==> src/rtl/fifo_hexdump_tx.sv <==
// Drains a first-word-fallthrough byte FIFO onto an 8N1 UART line, either as an
// ASCII hex dump (two digits plus space, CR/LF at line end) or as raw bytes.
module fifo_hexdump_tx #(
  parameter int unsigned DIVISOR        = 16,
  parameter bit          HEX            = 1'b1,
  parameter int unsigned BYTES_PER_LINE = 16
) (
  input  logic       clk,
  input  logic       reset,
  input  logic       data_available,
  input  logic [7:0] read_data,
  output logic       read_strobe,
  output logic       serial,
  output logic       busy
);

  localparam int unsigned DivW  = (DIVISOR > 1) ? $clog2(DIVISOR) : 1;
  localparam int unsigned LineW = (BYTES_PER_LINE > 1) ? $clog2(BYTES_PER_LINE) : 1;
  localparam logic [DivW-1:0]  DivLast  = DivW'(DIVISOR - 1);
  localparam logic [LineW-1:0] LineLast = LineW'(BYTES_PER_LINE - 1);

  typedef enum logic [2:0] {StIdle, StHi, StLo, StSep, StCr, StLf, StRaw} state_e;

  state_e           state_q, state_d;
  logic [7:0]       hold_q, hold_d;
  logic [LineW-1:0] line_q, line_d;

  logic             ser_active_q, ser_active_d;
  logic [3:0]       bit_q, bit_d;
  logic [DivW-1:0]  div_q, div_d;
  logic [7:0]       shift_q, shift_d;
  logic             serial_q, serial_d;

  logic             ser_done;
  logic             ser_start;
  logic [7:0]       ser_char;
  logic             pop;

  function automatic logic [7:0] hex_ascii(input logic [3:0] nib);
    return (nib < 4'd10) ? (8'h30 + {4'h0, nib}) : (8'h37 + {4'h0, nib});
  endfunction

  // Last cycle of the stop bit; the next character may be loaded in this cycle.
  assign ser_done = ser_active_q && (div_q == DivLast) && (bit_q == 4'd9);

  always_ff @(posedge clk) begin
    if (!reset) begin
      state_q <= StIdle;
    end else begin
      state_q <= state_d;
    end
  end

  always_comb begin
    state_d = state_q;
    unique case (state_q)
      StIdle:             if (pop) state_d = HEX ? StHi : StRaw;
      StHi:               if (ser_done) state_d = StLo;
      StLo:               if (ser_done) state_d = (line_q == LineLast) ? StCr : StSep;
      StCr:               if (ser_done) state_d = StLf;
      StSep, StLf, StRaw: if (ser_done) state_d = StIdle;
      default:            state_d = StIdle;
    endcase
  end

  // The first character of a record is built straight from read_data so the
  // start bit can go out on the cycle after the pop.
  always_comb begin
    pop       = 1'b0;
    ser_start = 1'b0;
    ser_char  = 8'h00;
    unique case (state_q)
      StIdle: begin
        pop       = reset && data_available && !ser_active_q;
        ser_start = pop;
        ser_char  = HEX ? hex_ascii(read_data[7:4]) : read_data;
      end
      StHi: begin
        ser_start = ser_done;
        ser_char  = hex_ascii(hold_q[3:0]);
      end
      StLo: begin
        ser_start = ser_done;
        ser_char  = (line_q == LineLast) ? 8'h0D : 8'h20;
      end
      StCr: begin
        ser_start = ser_done;
        ser_char  = 8'h0A;
      end
      default: ;
    endcase
  end

  assign read_strobe = pop;
  assign busy        = (state_q != StIdle) || ser_active_q;
  assign serial      = serial_q;

  always_comb begin
    hold_d       = pop ? read_data : hold_q;
    line_d       = line_q;
    ser_active_d = ser_active_q;
    bit_d        = bit_q;
    div_d        = div_q;
    shift_d      = shift_q;
    serial_d     = serial_q;

    if (ser_done && state_q == StLo && line_q != LineLast) begin
      line_d = line_q + 1'b1;
    end else if (ser_done && state_q == StLf) begin
      line_d = '0;
    end

    if (ser_active_q) begin
      if (div_q == DivLast) begin
        div_d = '0;
        if (bit_q == 4'd9) begin
          ser_active_d = 1'b0;
          serial_d     = 1'b1;
        end else begin
          // Shifting in ones leaves the stop bit in place after the 8 data bits.
          bit_d    = bit_q + 4'd1;
          serial_d = shift_q[0];
          shift_d  = {1'b1, shift_q[7:1]};
        end
      end else begin
        div_d = div_q + 1'b1;
      end
    end

    if (ser_start) begin
      ser_active_d = 1'b1;
      bit_d        = 4'd0;
      div_d        = '0;
      shift_d      = ser_char;
      serial_d     = 1'b0;
    end
  end

  always_ff @(posedge clk) begin
    if (!reset) begin
      hold_q       <= 8'h00;
      line_q       <= '0;
      ser_active_q <= 1'b0;
      bit_q        <= 4'd0;
      div_q        <= '0;
      shift_q      <= 8'h00;
      serial_q     <= 1'b1;
    end else begin
      hold_q       <= hold_d;
      line_q       <= line_d;
      ser_active_q <= ser_active_d;
      bit_q        <= bit_d;
      div_q        <= div_d;
      shift_q      <= shift_d;
      serial_q     <= serial_d;
    end
  end

endmodule

==> config.mk <==
export PLATFORM = asap7
export DESIGN_NAME = fifo_hexdump_tx
export DESIGN_NICKNAME = d
export VERILOG_FILES = /design/src/rtl/fifo_hexdump_tx.sv
export SDC_FILE = /design/constraint.sdc
export NUM_CORES = 1
export LEC_CHECK = 0
export BUFFER_PORTS_ARGS = -buffer_cell BUFx2_ASAP7_75t_R
export CAP_MARGIN = 15
export CORE_MARGIN = 1.2
export CORE_UTILIZATION = 64
export CORNER = TC
export DETAILED_ROUTE_END_ITERATION = 8
export GPL_ROUTABILITY_DRIVEN = 1
export PLACE_DENSITY_LB_ADDON = 0.3
export SYNTH_ARGS = -nofsm -noshare
export SYNTH_HDL_FRONTEND = slang
export SYNTH_SLANG_ARGS = --single-unit
==> constraint.sdc <==
# times in ps, capacitances in fF
create_clock -name clk -period 540 [get_ports clk]
set_input_delay 135 -clock clk [delete_from_list [all_inputs] [get_ports clk]]
set_output_delay 135 -clock clk [all_outputs]
set_load 1 [all_outputs]
==> asap7_excerpts/config.mk <==
# Excerpt of asap7/config.mk
# A value set with ?= is a default, which the design's own settings replace.
export DONT_USE_CELLS          = *x1p*_ASAP7* *xp*_ASAP7*
export DONT_USE_CELLS          += SDF* ICG*
export MIN_ROUTING_LAYER       ?= M2
export MIN_CLK_ROUTING_LAYER   ?= M4
export MAX_ROUTING_LAYER       ?= M7
==> asap7_excerpts/tech.lef <==
# Excerpt of asap7/lef/asap7_tech_1x_201209.lef
LAYER M2
  TYPE ROUTING ;
  DIRECTION HORIZONTAL ;
  WIDTH 0.018 ;
  PITCH 0.045 0.036 ;
END M2
LAYER M3
  TYPE ROUTING ;
  DIRECTION VERTICAL ;
  PITCH 0.036 ;
  WIDTH 0.018 ;
END M3
LAYER M4
  TYPE ROUTING ;
  DIRECTION HORIZONTAL ;
  PITCH 0.048 ;
  WIDTH 0.024 ;
END M4
LAYER M5
  TYPE ROUTING ;
  DIRECTION VERTICAL ;
  PITCH 0.048 ;
  WIDTH 0.024 ;
END M5
LAYER M6
  TYPE ROUTING ;
  DIRECTION HORIZONTAL ;
  PITCH 0.064 ;
  WIDTH 0.032 ;
END M6
LAYER M7
  TYPE ROUTING ;
  DIRECTION VERTICAL ;
  PITCH 0.064 ;
  WIDTH 0.032 ;
  TYPE ROUTING ;
  DIRECTION VERTICAL ;
END M7
# Excerpt of asap7/lef/asap7sc7p5t_28_R_1x_220121a.lef
SITE asap7sc7p5t
  CLASS CORE ;
  SIZE 0.054 BY 0.270 ;
END asap7sc7p5t
==> asap7_excerpts/setRC.tcl <==
# Excerpt of asap7/setRC.tcl
# kohm/um and fF/um, for estimates until the routed wires are extracted.
set_layer_rc -layer M2 -resistance 4.62311E-02 -capacitance 1.84542E-01
set_layer_rc -layer M3 -resistance 3.63251E-02 -capacitance 1.53955E-01
set_layer_rc -layer M4 -resistance 2.03083E-02 -capacitance 1.89434E-01
set_layer_rc -layer M5 -resistance 1.93005E-02 -capacitance 1.71593E-01
set_layer_rc -layer M6 -resistance 1.18619E-02 -capacitance 1.76146E-01
set_layer_rc -layer M7 -resistance 1.25311E-02 -capacitance 1.47030E-01
set_wire_rc -signal -resistance 3.23151E-02 -capacitance 1.73323E-01
set_wire_rc -clock -resistance 5.13971E-02 -capacitance 1.44549E-01
==> asap7_excerpts/cells.lib <==
/* An excerpt, not the whole library; the values are those that the flow read. Cells: for some kinds
   of gate, the type with the most instances after synthesis of the first run. Some cells of the
   worst setup path after layout of the first run are included. Delay tables are given for some arcs
   of that path, cut to the rows and columns near its slews and loads. All files have the units and
   conditions of the first. Other cells, attributes and tables are omitted. */
/* asap7/lib/NLDM/asap7sc7p5t_AO_RVT_TT_nldm_211120.lib.gz */
library (asap7sc7p5t_AO_RVT_TT_nldm_211120) {
  delay_model : table_lookup;
  capacitive_load_unit (1,ff);
  leakage_power_unit : "1pW";
  time_unit : "1ps";
  voltage_unit : "1V";
  nom_temperature : 25;
  nom_voltage : 0.7;
  operating_conditions (PVT_0P7V_25C) {
    process : 1;
    temperature : 25;
    voltage : 0.7;
  }
  cell (AO21x1_ASAP7_75t_R) {
    area : 0.08748;
    leakage_power () {
      value : 121.333;
    }
    pin (Y) {
      direction : output;
      function : "(A1 * A2) + (B)";
    }
    pin (A1) {
      direction : input;
      capacitance : 0.556025;
    }
    pin (A2) {
      direction : input;
      capacitance : 0.57002;
    }
    pin (B) {
      direction : input;
      capacitance : 0.570737;
    }
  }
}
/* asap7/lib/NLDM/asap7sc7p5t_INVBUF_RVT_TT_nldm_220122.lib.gz */
library (asap7sc7p5t_INVBUF_RVT_TT_nldm_211120) {
  lu_table_template (delay_template_7x7_x1) {
    variable_1 : input_net_transition;
    variable_2 : total_output_net_capacitance;
  }
  cell (BUFx2_ASAP7_75t_R) {
    area : 0.0729;
    pin (Y) {
      direction : output;
      function : "A";
      timing () {
        related_pin : "A";
        timing_sense : positive_unate;
        timing_type : combinational;
        cell_rise (delay_template_7x7_x1) {
          index_1 ("40, 80, 160");
          index_2 ("1.44, 2.88");
          values ( \
            "27.6291, 31.04", \
            "34.9755, 38.488", \
            "44.65, 48.4698" \
          );
        }
      }
    }
    pin (A) {
      direction : input;
      capacitance : 0.534279;
    }
  }
  cell (INVx1_ASAP7_75t_R) {
    area : 0.04374;
    leakage_power () {
      value : 51.1588;
    }
    pin (Y) {
      direction : output;
      function : "!A";
      timing () {
        related_pin : "A";
        timing_sense : negative_unate;
        timing_type : combinational;
        cell_rise (delay_template_7x7_x1) {
          index_1 ("20, 40");
          index_2 ("2.88, 5.76, 11.52");
          values ( \
            "21.1646, 32.4575, 55.0418", \
            "28.2361, 39.9619, 62.513" \
          );
        }
      }
    }
    pin (A) {
      direction : input;
      capacitance : 0.619928;
    }
  }
}
/* asap7/lib/NLDM/asap7sc7p5t_OA_RVT_TT_nldm_211120.lib.gz */
library (asap7sc7p5t_OA_RVT_TT_nldm_211120) {
  cell (OA21x2_ASAP7_75t_R) {
    area : 0.10206;
    leakage_power () {
      value : 177.822;
    }
    pin (Y) {
      direction : output;
      function : "(A1 * B) + (A2 * B)";
    }
    pin (A1) {
      direction : input;
      capacitance : 0.554684;
    }
    pin (A2) {
      direction : input;
      capacitance : 0.584891;
    }
    pin (B) {
      direction : input;
      capacitance : 0.572654;
    }
  }
}
/* asap7/lib/NLDM/asap7sc7p5t_SEQ_RVT_TT_nldm_220123.lib */
library (asap7sc7p5t_SEQ_RVT_TT_nldm_220123) {
  lu_table_template (delay_template_7x7) {
    variable_1 : input_net_transition;
    variable_2 : total_output_net_capacitance;
  }
  cell (DFFHQNx1_ASAP7_75t_R) {
    area : 0.2916;
    leakage_power () {
      value : 229.737;
    }
    pin (QN) {
      direction : output;
      function : "IQN";
      timing () {
        related_pin : "CLK";
        timing_sense : non_unate;
        timing_type : rising_edge;
        cell_rise (delay_template_7x7) {
          index_1 ("20, 40");
          index_2 ("5.76, 11.52, 23.04");
          values ( \
            "77.9935, 101.628, 147.28", \
            "83.3979, 107.046, 152.682" \
          );
        }
      }
    }
    pin (CLK) {
      direction : input;
      capacitance : 0.474736;
    }
    pin (D) {
      direction : input;
      capacitance : 0.558822;
    }
    ff (IQN,IQNN) {
      clocked_on : "CLK";
      next_state : "!D";
    }
  }
}
/* asap7/lib/NLDM/asap7sc7p5t_SIMPLE_RVT_TT_nldm_211120.lib.gz */
library (asap7sc7p5t_SIMPLE_RVT_TT_nldm_211120) {
  lu_table_template (delay_template_7x7_x1) {
    variable_1 : input_net_transition;
    variable_2 : total_output_net_capacitance;
  }
  cell (AND3x1_ASAP7_75t_R) {
    area : 0.08748;
    leakage_power () {
      value : 100.76;
    }
    pin (Y) {
      direction : output;
      function : "(A * B * C)";
    }
    pin (A) {
      direction : input;
      capacitance : 0.589755;
    }
    pin (B) {
      direction : input;
      capacitance : 0.553015;
    }
    pin (C) {
      direction : input;
      capacitance : 0.55229;
    }
  }
  cell (AND4x1_ASAP7_75t_R) {
    area : 0.10206;
    pin (Y) {
      direction : output;
      function : "(A * B * C * D)";
      timing () {
        related_pin : "C";
        timing_sense : positive_unate;
        timing_type : combinational;
        cell_rise (delay_template_7x7_x1) {
          index_1 ("80, 160, 320");
          index_2 ("1.44, 2.88, 5.76");
          values ( \
            "44.717, 51.9098, 64.4859", \
            "52.7504, 60.1525, 72.8485", \
            "63.9087, 71.7475, 84.7409" \
          );
        }
      }
    }
    pin (A) {
      direction : input;
      capacitance : 0.59462;
    }
    pin (B) {
      direction : input;
      capacitance : 0.552521;
    }
    pin (C) {
      direction : input;
      capacitance : 0.549304;
    }
    pin (D) {
      direction : input;
      capacitance : 0.567779;
    }
  }
  cell (NAND3x1_ASAP7_75t_R) {
    area : 0.16038;
    pin (Y) {
      direction : output;
      function : "(!A) + (!B) + (!C)";
      timing () {
        related_pin : "C";
        timing_sense : negative_unate;
        timing_type : combinational;
        cell_fall (delay_template_7x7_x1) {
          index_1 ("20, 40, 80");
          index_2 ("0.72, 1.44");
          values ( \
            "11.9263, 14.1592", \
            "14.2507, 16.7711", \
            "17.0553, 20.2174" \
          );
        }
      }
    }
    pin (A) {
      direction : input;
      capacitance : 1.29358;
    }
    pin (B) {
      direction : input;
      capacitance : 1.26033;
    }
    pin (C) {
      direction : input;
      capacitance : 1.208;
    }
  }
}
# Use of the excerpt's cells after synthesis of the first run
# lib_cell count area_um2
set synth_cells_by_type {}
lappend synth_cells_by_type {DFFHQNx1 29 8.456}
lappend synth_cells_by_type {INVx1 28 1.225}
lappend synth_cells_by_type {AND3x1 18 1.575}
lappend synth_cells_by_type {AO21x1 17 1.487}
lappend synth_cells_by_type {OA21x2 16 1.633}
lappend synth_cells_by_type {BUFx2 9 0.656}
lappend synth_cells_by_type {AND4x1 5 0.510}
lappend synth_cells_by_type {NAND3x1 2 0.321}
lappend synth_cells_by_type {{types not in the excerpt (19)} 79 8.835}
lappend synth_cells_by_type {total 203 24.699}

# Worst setup path after layout of the first run, arc by arc
# Loads are pin plus wire capacitance. Wire resistance can move a delay away from a plain table lookup.
dict set report layout_path_start {
  path_kind {register -> output}
  launch_clk_at_ps 49.0
}
# lib_cell arc edges input_wire_delay_ps input_slew_ps fanout load_cap_fF cell_delay_ps
set layout_arcs {}
lappend layout_arcs {DFFHQNx1 {CLK -> QN} {rise -> rise} 0.0 27.8 14 10.82 100.1}
lappend layout_arcs {AND4x1 {C -> Y} {rise -> rise} 1.9 108.3 2 2.50 52.8}
lappend layout_arcs {NAND3x1 {C -> Y} {rise -> fall} 0.3 31.9 2 1.42 15.6}
lappend layout_arcs {INVx1 {A -> Y} {fall -> rise} 0.1 27.2 6 3.96 27.8}
lappend layout_arcs {BUFx2 {A -> Y} {rise -> rise} 0.4 40.7 1 1.19 27.1}
dict set report layout_path_end {
  arrival_time_ps 275.3
  required_ps 405.0
  slack_ps 129.7
}

==> flow_summary_export.csv, run 1 <==
group,metric,value,unit
cts,postCtsSetupBuffers,0,
grt,grt_usage,7.20,%
synthesis,syn_inst,203,
timing,slew_headroom,66.2,%
synthesis,dominantRegCellSynth,"DFFHQNx1",
die,die_area,74.2,um^2
timing,hold_slack,64.6,ps
setup_path,cp.arrival,275,ps
layout,fillers,197,
timing,finalHoldViolCount,0,
layout,final_nets,224,
synthesis,syn_nets,214,
drt,viasPerCell,6.91,
drt,drt_pass1_iterations,2,
synthesis,ys_seq_elements,29,
pwr,power_density,5760,nW/um^2
place,placed_cell_area,26.1,um^2
synthesis,yosys.area.top_type_share,34.2,%
drt,m4_length,25,um
synthesis,async_reset_ff_share,0,%
synthesis,synth_top_cell_by_area,"DFFHQNx1",
cts,cts_buffers,5,
synthesis,synth_warnings,1,
drt,drcViolationCount,0,
synthesis,syn-cell-area,24.7,um^2
drt,drt_wl_total,425,um
cts,max-clock-path-buffers,2,
layout,area_growth,9.21,%
setup_path,path_class,"flop to output port",
timing,fin_skew,3.87,ps
drt,wl_m3,236,um
drt,wl_m2,154,um
grt,grt_pass1_wl,729,um
grt,grt_max_degree,25,
timing,post-route-min-period,410,ps
cts,cts_hold_buf,0,
setup_path,startpoint_type,"flop",
synthesis,avgSynthCellArea,0.122,um^2
timing,worst_pin_slew,108,ps
place,gp_congestion,0.478,
grt,grt_remaining_overflow,0,
cts,cts_max_level,2,
cts,path_clk_slew,28,ps
cts,tritoncts,"done",
drt,wl_per_cell,1.65,um
place,hpwl,319,um
grt,grt_pass1_vias,1756,
die,die_x,8.61,um
job,max_cap_violations,0,
cts,root_buffer,"BUFx2",
layout,post-route-cell-area,27.0,um^2
synthesis,seq_area_frac_synth,34.2,%
drt,ant_nets,0,
pwr,ir_drop,1810,uV
pwr,power.leakage,23.6,nW
worst_hold_path,hold_path_class,"flop to flop",
layout,drive_above_1_share,29.4,%
place,io_buffer_count,13,
setup_path,worstPathMaxFanout,14,
timing,slew_viol_final,0,
synthesis,ys_top_cells_by_area,"DFFHQNx1 (34%), OA21x2 (6.6%), AND3x1 (6.4%)",
drt,drt_iter0_drc,24,
cts,clkLatencyLatePin,50,ps
cts,cts_resized,0,
layout,ff_latch_area,8.46,um^2
layout,multiInputGateArea,14.1,um^2
timing,max_freq,2.44,GHz
layout,stdcell_count,258,
die,start_util,67.5,%
timing,finalSetupViolCount,0,
drt,num_vias,1783,
setup_path,cp.required,405,ps
die,die_y,8.61,um
synthesis,synthDistinctLibCells,27,
die,pin_count,14,
run_status,outcome,"complete, no violations",
die,core,36.6,um^2
die,row_count,22,
setup_path,endpoint_kind,"output port",
timing,fin_crit_sh,76.0,%
layout,antennaDiodeCount,0,
timing,rsz0062_at_grt,"no",
place,dpl.cell_count,250,
timing,tns,0,ps
cts,clock_sinks,29,
==> cell usage in the layout, fill, tap and decap left out, types with 3 or more instances in the layout <==
cell type / n
DFFHQNx1: 29
INVx1: 28
BUFx2: 19
AND3x1: 18
AO21x1: 17
OA21x2: 16
NAND2x1: 9
OA211x2: 8
OR3x1: 8
OAI21x1: 7
AND2x2: 7
NOR2x1: 6
AND4x1: 5
AOI21x1: 5
AO32x1: 5
XNOR2x2: 4
OR5x1: 3
AOI22x1: 3
OR2x2: 3
AO221x1: 3
==> per-stage QoR <==
step                      total power, mW  utilization (%)  setup slack (ps)
after floorplan                     0.105                -               194
after global placement              0.109             71.5               149
after detailed placement            0.110             71.5               145
after CTS                           0.155             73.8               130
after global routing                0.159             73.8               117
final                               0.155             73.8               130
==> sequential cells by signal, summed over array words and instances, names as in the netlist <==
signal        flops
shift_q           8
line_q            4
state_q           3
hold_q            4
div_q             4
ser_active_q      1
serial            1
bit_q             4
==> Yosys cell counts, types with 6 or more instances <==
| cell type | count |
|---|---|
| BUFx2 | 9 |
| AND2x2 | 7 |
| DFFHQNx1 | 29 |
| OA211x2 | 8 |
| OR3x1 | 8 |
| NAND2x1 | 9 |
| INVx1 | 28 |
| AO21x1 | 17 |
| OA21x2 | 16 |
| AND3x1 | 18 |
| OAI21x1 | 7 |
| NOR2x1 | 6 |
==> power by group <==
| group | switching [mW] | internal, mW |
|---|---|---|
| combinational | 0.0160 | 0.0165 |
| sequential | 0.00516 | 0.0691 |
| clock | 0.0219 | 0.0266 |
==> logic make-up (layout without fill, tap and decap cells) <==
group | count (synthesis) | after routing | share of synthesized area (%)
buf+inv | 39 | 50 | 8.56
xor+xnor | 5 | 5 | 3.25
flops | 29 | 29 | 34.2
compound gates | 67 | 67 | 30.3
simple gates | 63 | 63 | 23.7
==> final cells by class <==
class	instances	area share [%]
repair buffers	14	3.84
clock buffers	8	3.14
multi-input cells	135	52.4
inverters	28	4.54
well taps	44	4.76
flip-flops and latches	29	31.4
==> worst max-delay path: stages, from the launching register on <==
cell      delay [ps]
DFFHQNx1         100
AND4x1            53
NAND3x1           16
INVx1             28
BUFx2             27
==> routing by layer <==
| layer | track usage [%] | part of all wire, % | vias up |
|---|---|---|---|
| M1 | - | - | 737 |
| M2 | 14.1 | 36 | 969 |
| M3 | 16.1 | 56 | 66 |
| M4 | 2.51 | 5.9 | 11 |
| M5 | 1.93 | 1.9 | 0 |
| M6 | 0 | 0 | 0 |
| M7 | 0 | 0 | - |
==> worst paths after layout <==
kind | start | to | slack [ps] | cells past startpoint
worst max-delay path | state_q[1] | read_strobe | 130 | 4
worst min-delay path | shift_q[3] | shift_q[2] | 65 | 3
worst max register to register | ser_active_q | shift_q[3] | 145 | 5
worst min register to register | shift_q[3] | shift_q[2] | 65 | 3
Note: power is estimated with default switching activity, not from simulation.
==> inputs of run 2 (changes only) <==
CORE_UTILIZATION = 60   (was 64)
clock period = 400 ps   (was 540 ps; I/O delays follow)
==> flow_summary_export.csv, run 2 (synthesis gave the netlist of run 1 again) <==
group,metric,value,unit
timing,fin_skew,4.26,ps
cts,cts_buffers,5,
place,hpwl,326,um
pwr,fin_total_pwr,0.194,mW
die,die_y,8.82,um
timing,slew_headroom,72.9,%
setup_path,endpoint_kind,"output port",
die,die_area,77.7,um^2
grt,grt_remaining_overflow,0,
setup_path,cp.required,300,ps
timing,post-route-min-period,357,ps
drt,ant_nets,0,
pwr,ir_drop,2440,uV
timing,slew_viol_final,0,
layout,fin_util,68.5,%
grt,grt_pass1_vias,1757,
worst_hold_path,hold_path_class,"flop to flop",
setup_path,cp.arrival,257,ps
layout,final_common_cell,"DFFHQNx1",
cts,cts_hold_buf,0,
timing,tns,0,ps
place,io_buffer_count,13,
setup_path,slowest_delay,90,ps
drt,drt_iter0_drc,46,
cts,cts_max_level,2,
timing,finalHoldViolCount,0,
layout,largest_reg_flops,8,
layout,area_growth,9.68,%
setup_path,crit_buf_inv,2,
pwr,switching_share,29.7,%
pwr,p_clk_share,24.8,%
timing,rsz0062_at_grt,"no",
drt,wl_per_cell,1.62,um
place,dpl.cell_count,256,
drt,drt_pass1_iterations,3,
die,row_count,23,
place,gp_congestion,0.481,
grt,grt_usage,7.07,%
setup_path,path_delay_family,"flip-flops",
grt,grt_max_degree,24,
cts,cts_resized,0,
timing,worst_pin_slew,86.6,ps
layout,layout_common_cells,"DFFHQNx1 (29), INVx1 (28), BUFx2 (19), AND3x1 (18), AO21x1 (17)",
layout,drive_above_1_share,30.4,%
layout,antennaDiodeCount,0,
run_status,outcome,"complete, no violations",
timing,max_freq,2.80,GHz
drt,drcViolationCount,0,
cts,max-clock-path-buffers,2,
job,max_cap_violations,0,
cts,path_clk_slew,28,ps
layout,stdcell_count,263,
pwr,p_seq_share,50.3,%
setup_path,path_cells,"AND4x1 > NAND3x1 > INVx1 > BUFx2",
cts,root_buffer,"BUFx2",
grt,grt_pass1_wl,721,um
die,pin_count,14,
pwr,power.leakage,23.8,nW
layout,top_register,"shift_q",
cts,tritoncts,"done",
timing,fin_crit_sh,89.2,%
setup_path,worstPathMaxFanout,12,
setup_path,cp_slowest_cell,"DFFHQNx1",
pwr,pwr-share-comb,24.9,%
pwr,power_density,7150,nW/um^2
die,die_x,8.82,um
drt,viasPerCell,6.85,
cts,postCtsSetupBuffers,0,
die,core,39.6,um^2
drt,drt_wl_total,427,um
setup_path,path_class,"flop to output port",
die,start_util,62.4,%
cts,clkLatencyLatePin,49,ps
drt,num_vias,1802,
timing,finalSetupViolCount,0,
pwr,p_sw,0.0575,mW
cts,clock_sinks,29,
layout,final_nets,228,
pwr,p_int,0.136,mW
setup_path,startpoint_type,"flop",
[run 2: final cells by class]
| type | instances | area, um^2 |
|---|---|---|
| Clock buffer | 7 | 0.554 |
| Fill cell | 198 | 12.5 |
| Inverter | 28 | 1.22 |
| Multi-Input combinational cell | 135 | 14.1 |
| Sequential cell | 29 | 8.46 |
| Tap cell | 46 | 1.34 |
| Timing Repair Buffer | 18 | 1.39 |
[run 2: worst reg2reg max path: cells and delay by family, from the launching register on]
| family | cells | stage delay [ps] |
|---|---|---|
| compound gates | 2 | 91 |
| flops | 1 | 75 |
| simple gates | 3 | 180 |
[run 2: path summary, 6_finish.rpt]
| kind | from | endpoint | slack (ps) | cells past startpoint |
|---|---|---|---|---|
| worst max-delay path | state_q[2] | read_strobe | 43 | 4 |
| worst min-delay path | shift_q[3] | shift_q[2] | 64 | 3 |
| worst max register to register | ser_active_q | shift_q[3] | 50 | 5 |
| worst min register to register | shift_q[3] | shift_q[2] | 64 | 3 |
[run 2: power by group through the flow]
stage | logic (mW) | registers (mW) | clock network [mW]
2_1_floorplan | 0.0401 | 0.101 | 0
3_3_place_gp | 0.0475 | 0.101 | 0
3_5_place_dp | 0.0480 | 0.101 | 0
4_1_cts | 0.0481 | 0.0975 | 0.0483
5_1_grt | 0.0506 | 0.0978 | 0.0510
6_report | 0.0482 | 0.0975 | 0.0481
[run 2: through the flow]
stage	setup slack, ps	hold slack, ps	instance area [um^2]
global route	30.5	67.3	27.1
detailed placement	59.8	67.9	26.5
CTS	42.3	65.7	27.1
finish	43.2	64.4	27.1
global placement	67.7	67.6	26.5
floorplan	72.1	65.5	24.7
[run 2: metal layers]
metal	track usage (%)	up-vias	wire [um]
M3	15.1	92	221
M5	2.04	0	11
M4	2.43	13	34
M7	0	-	0
M6	0	0	0
M1	-	744	-
M2	14.5	953	160
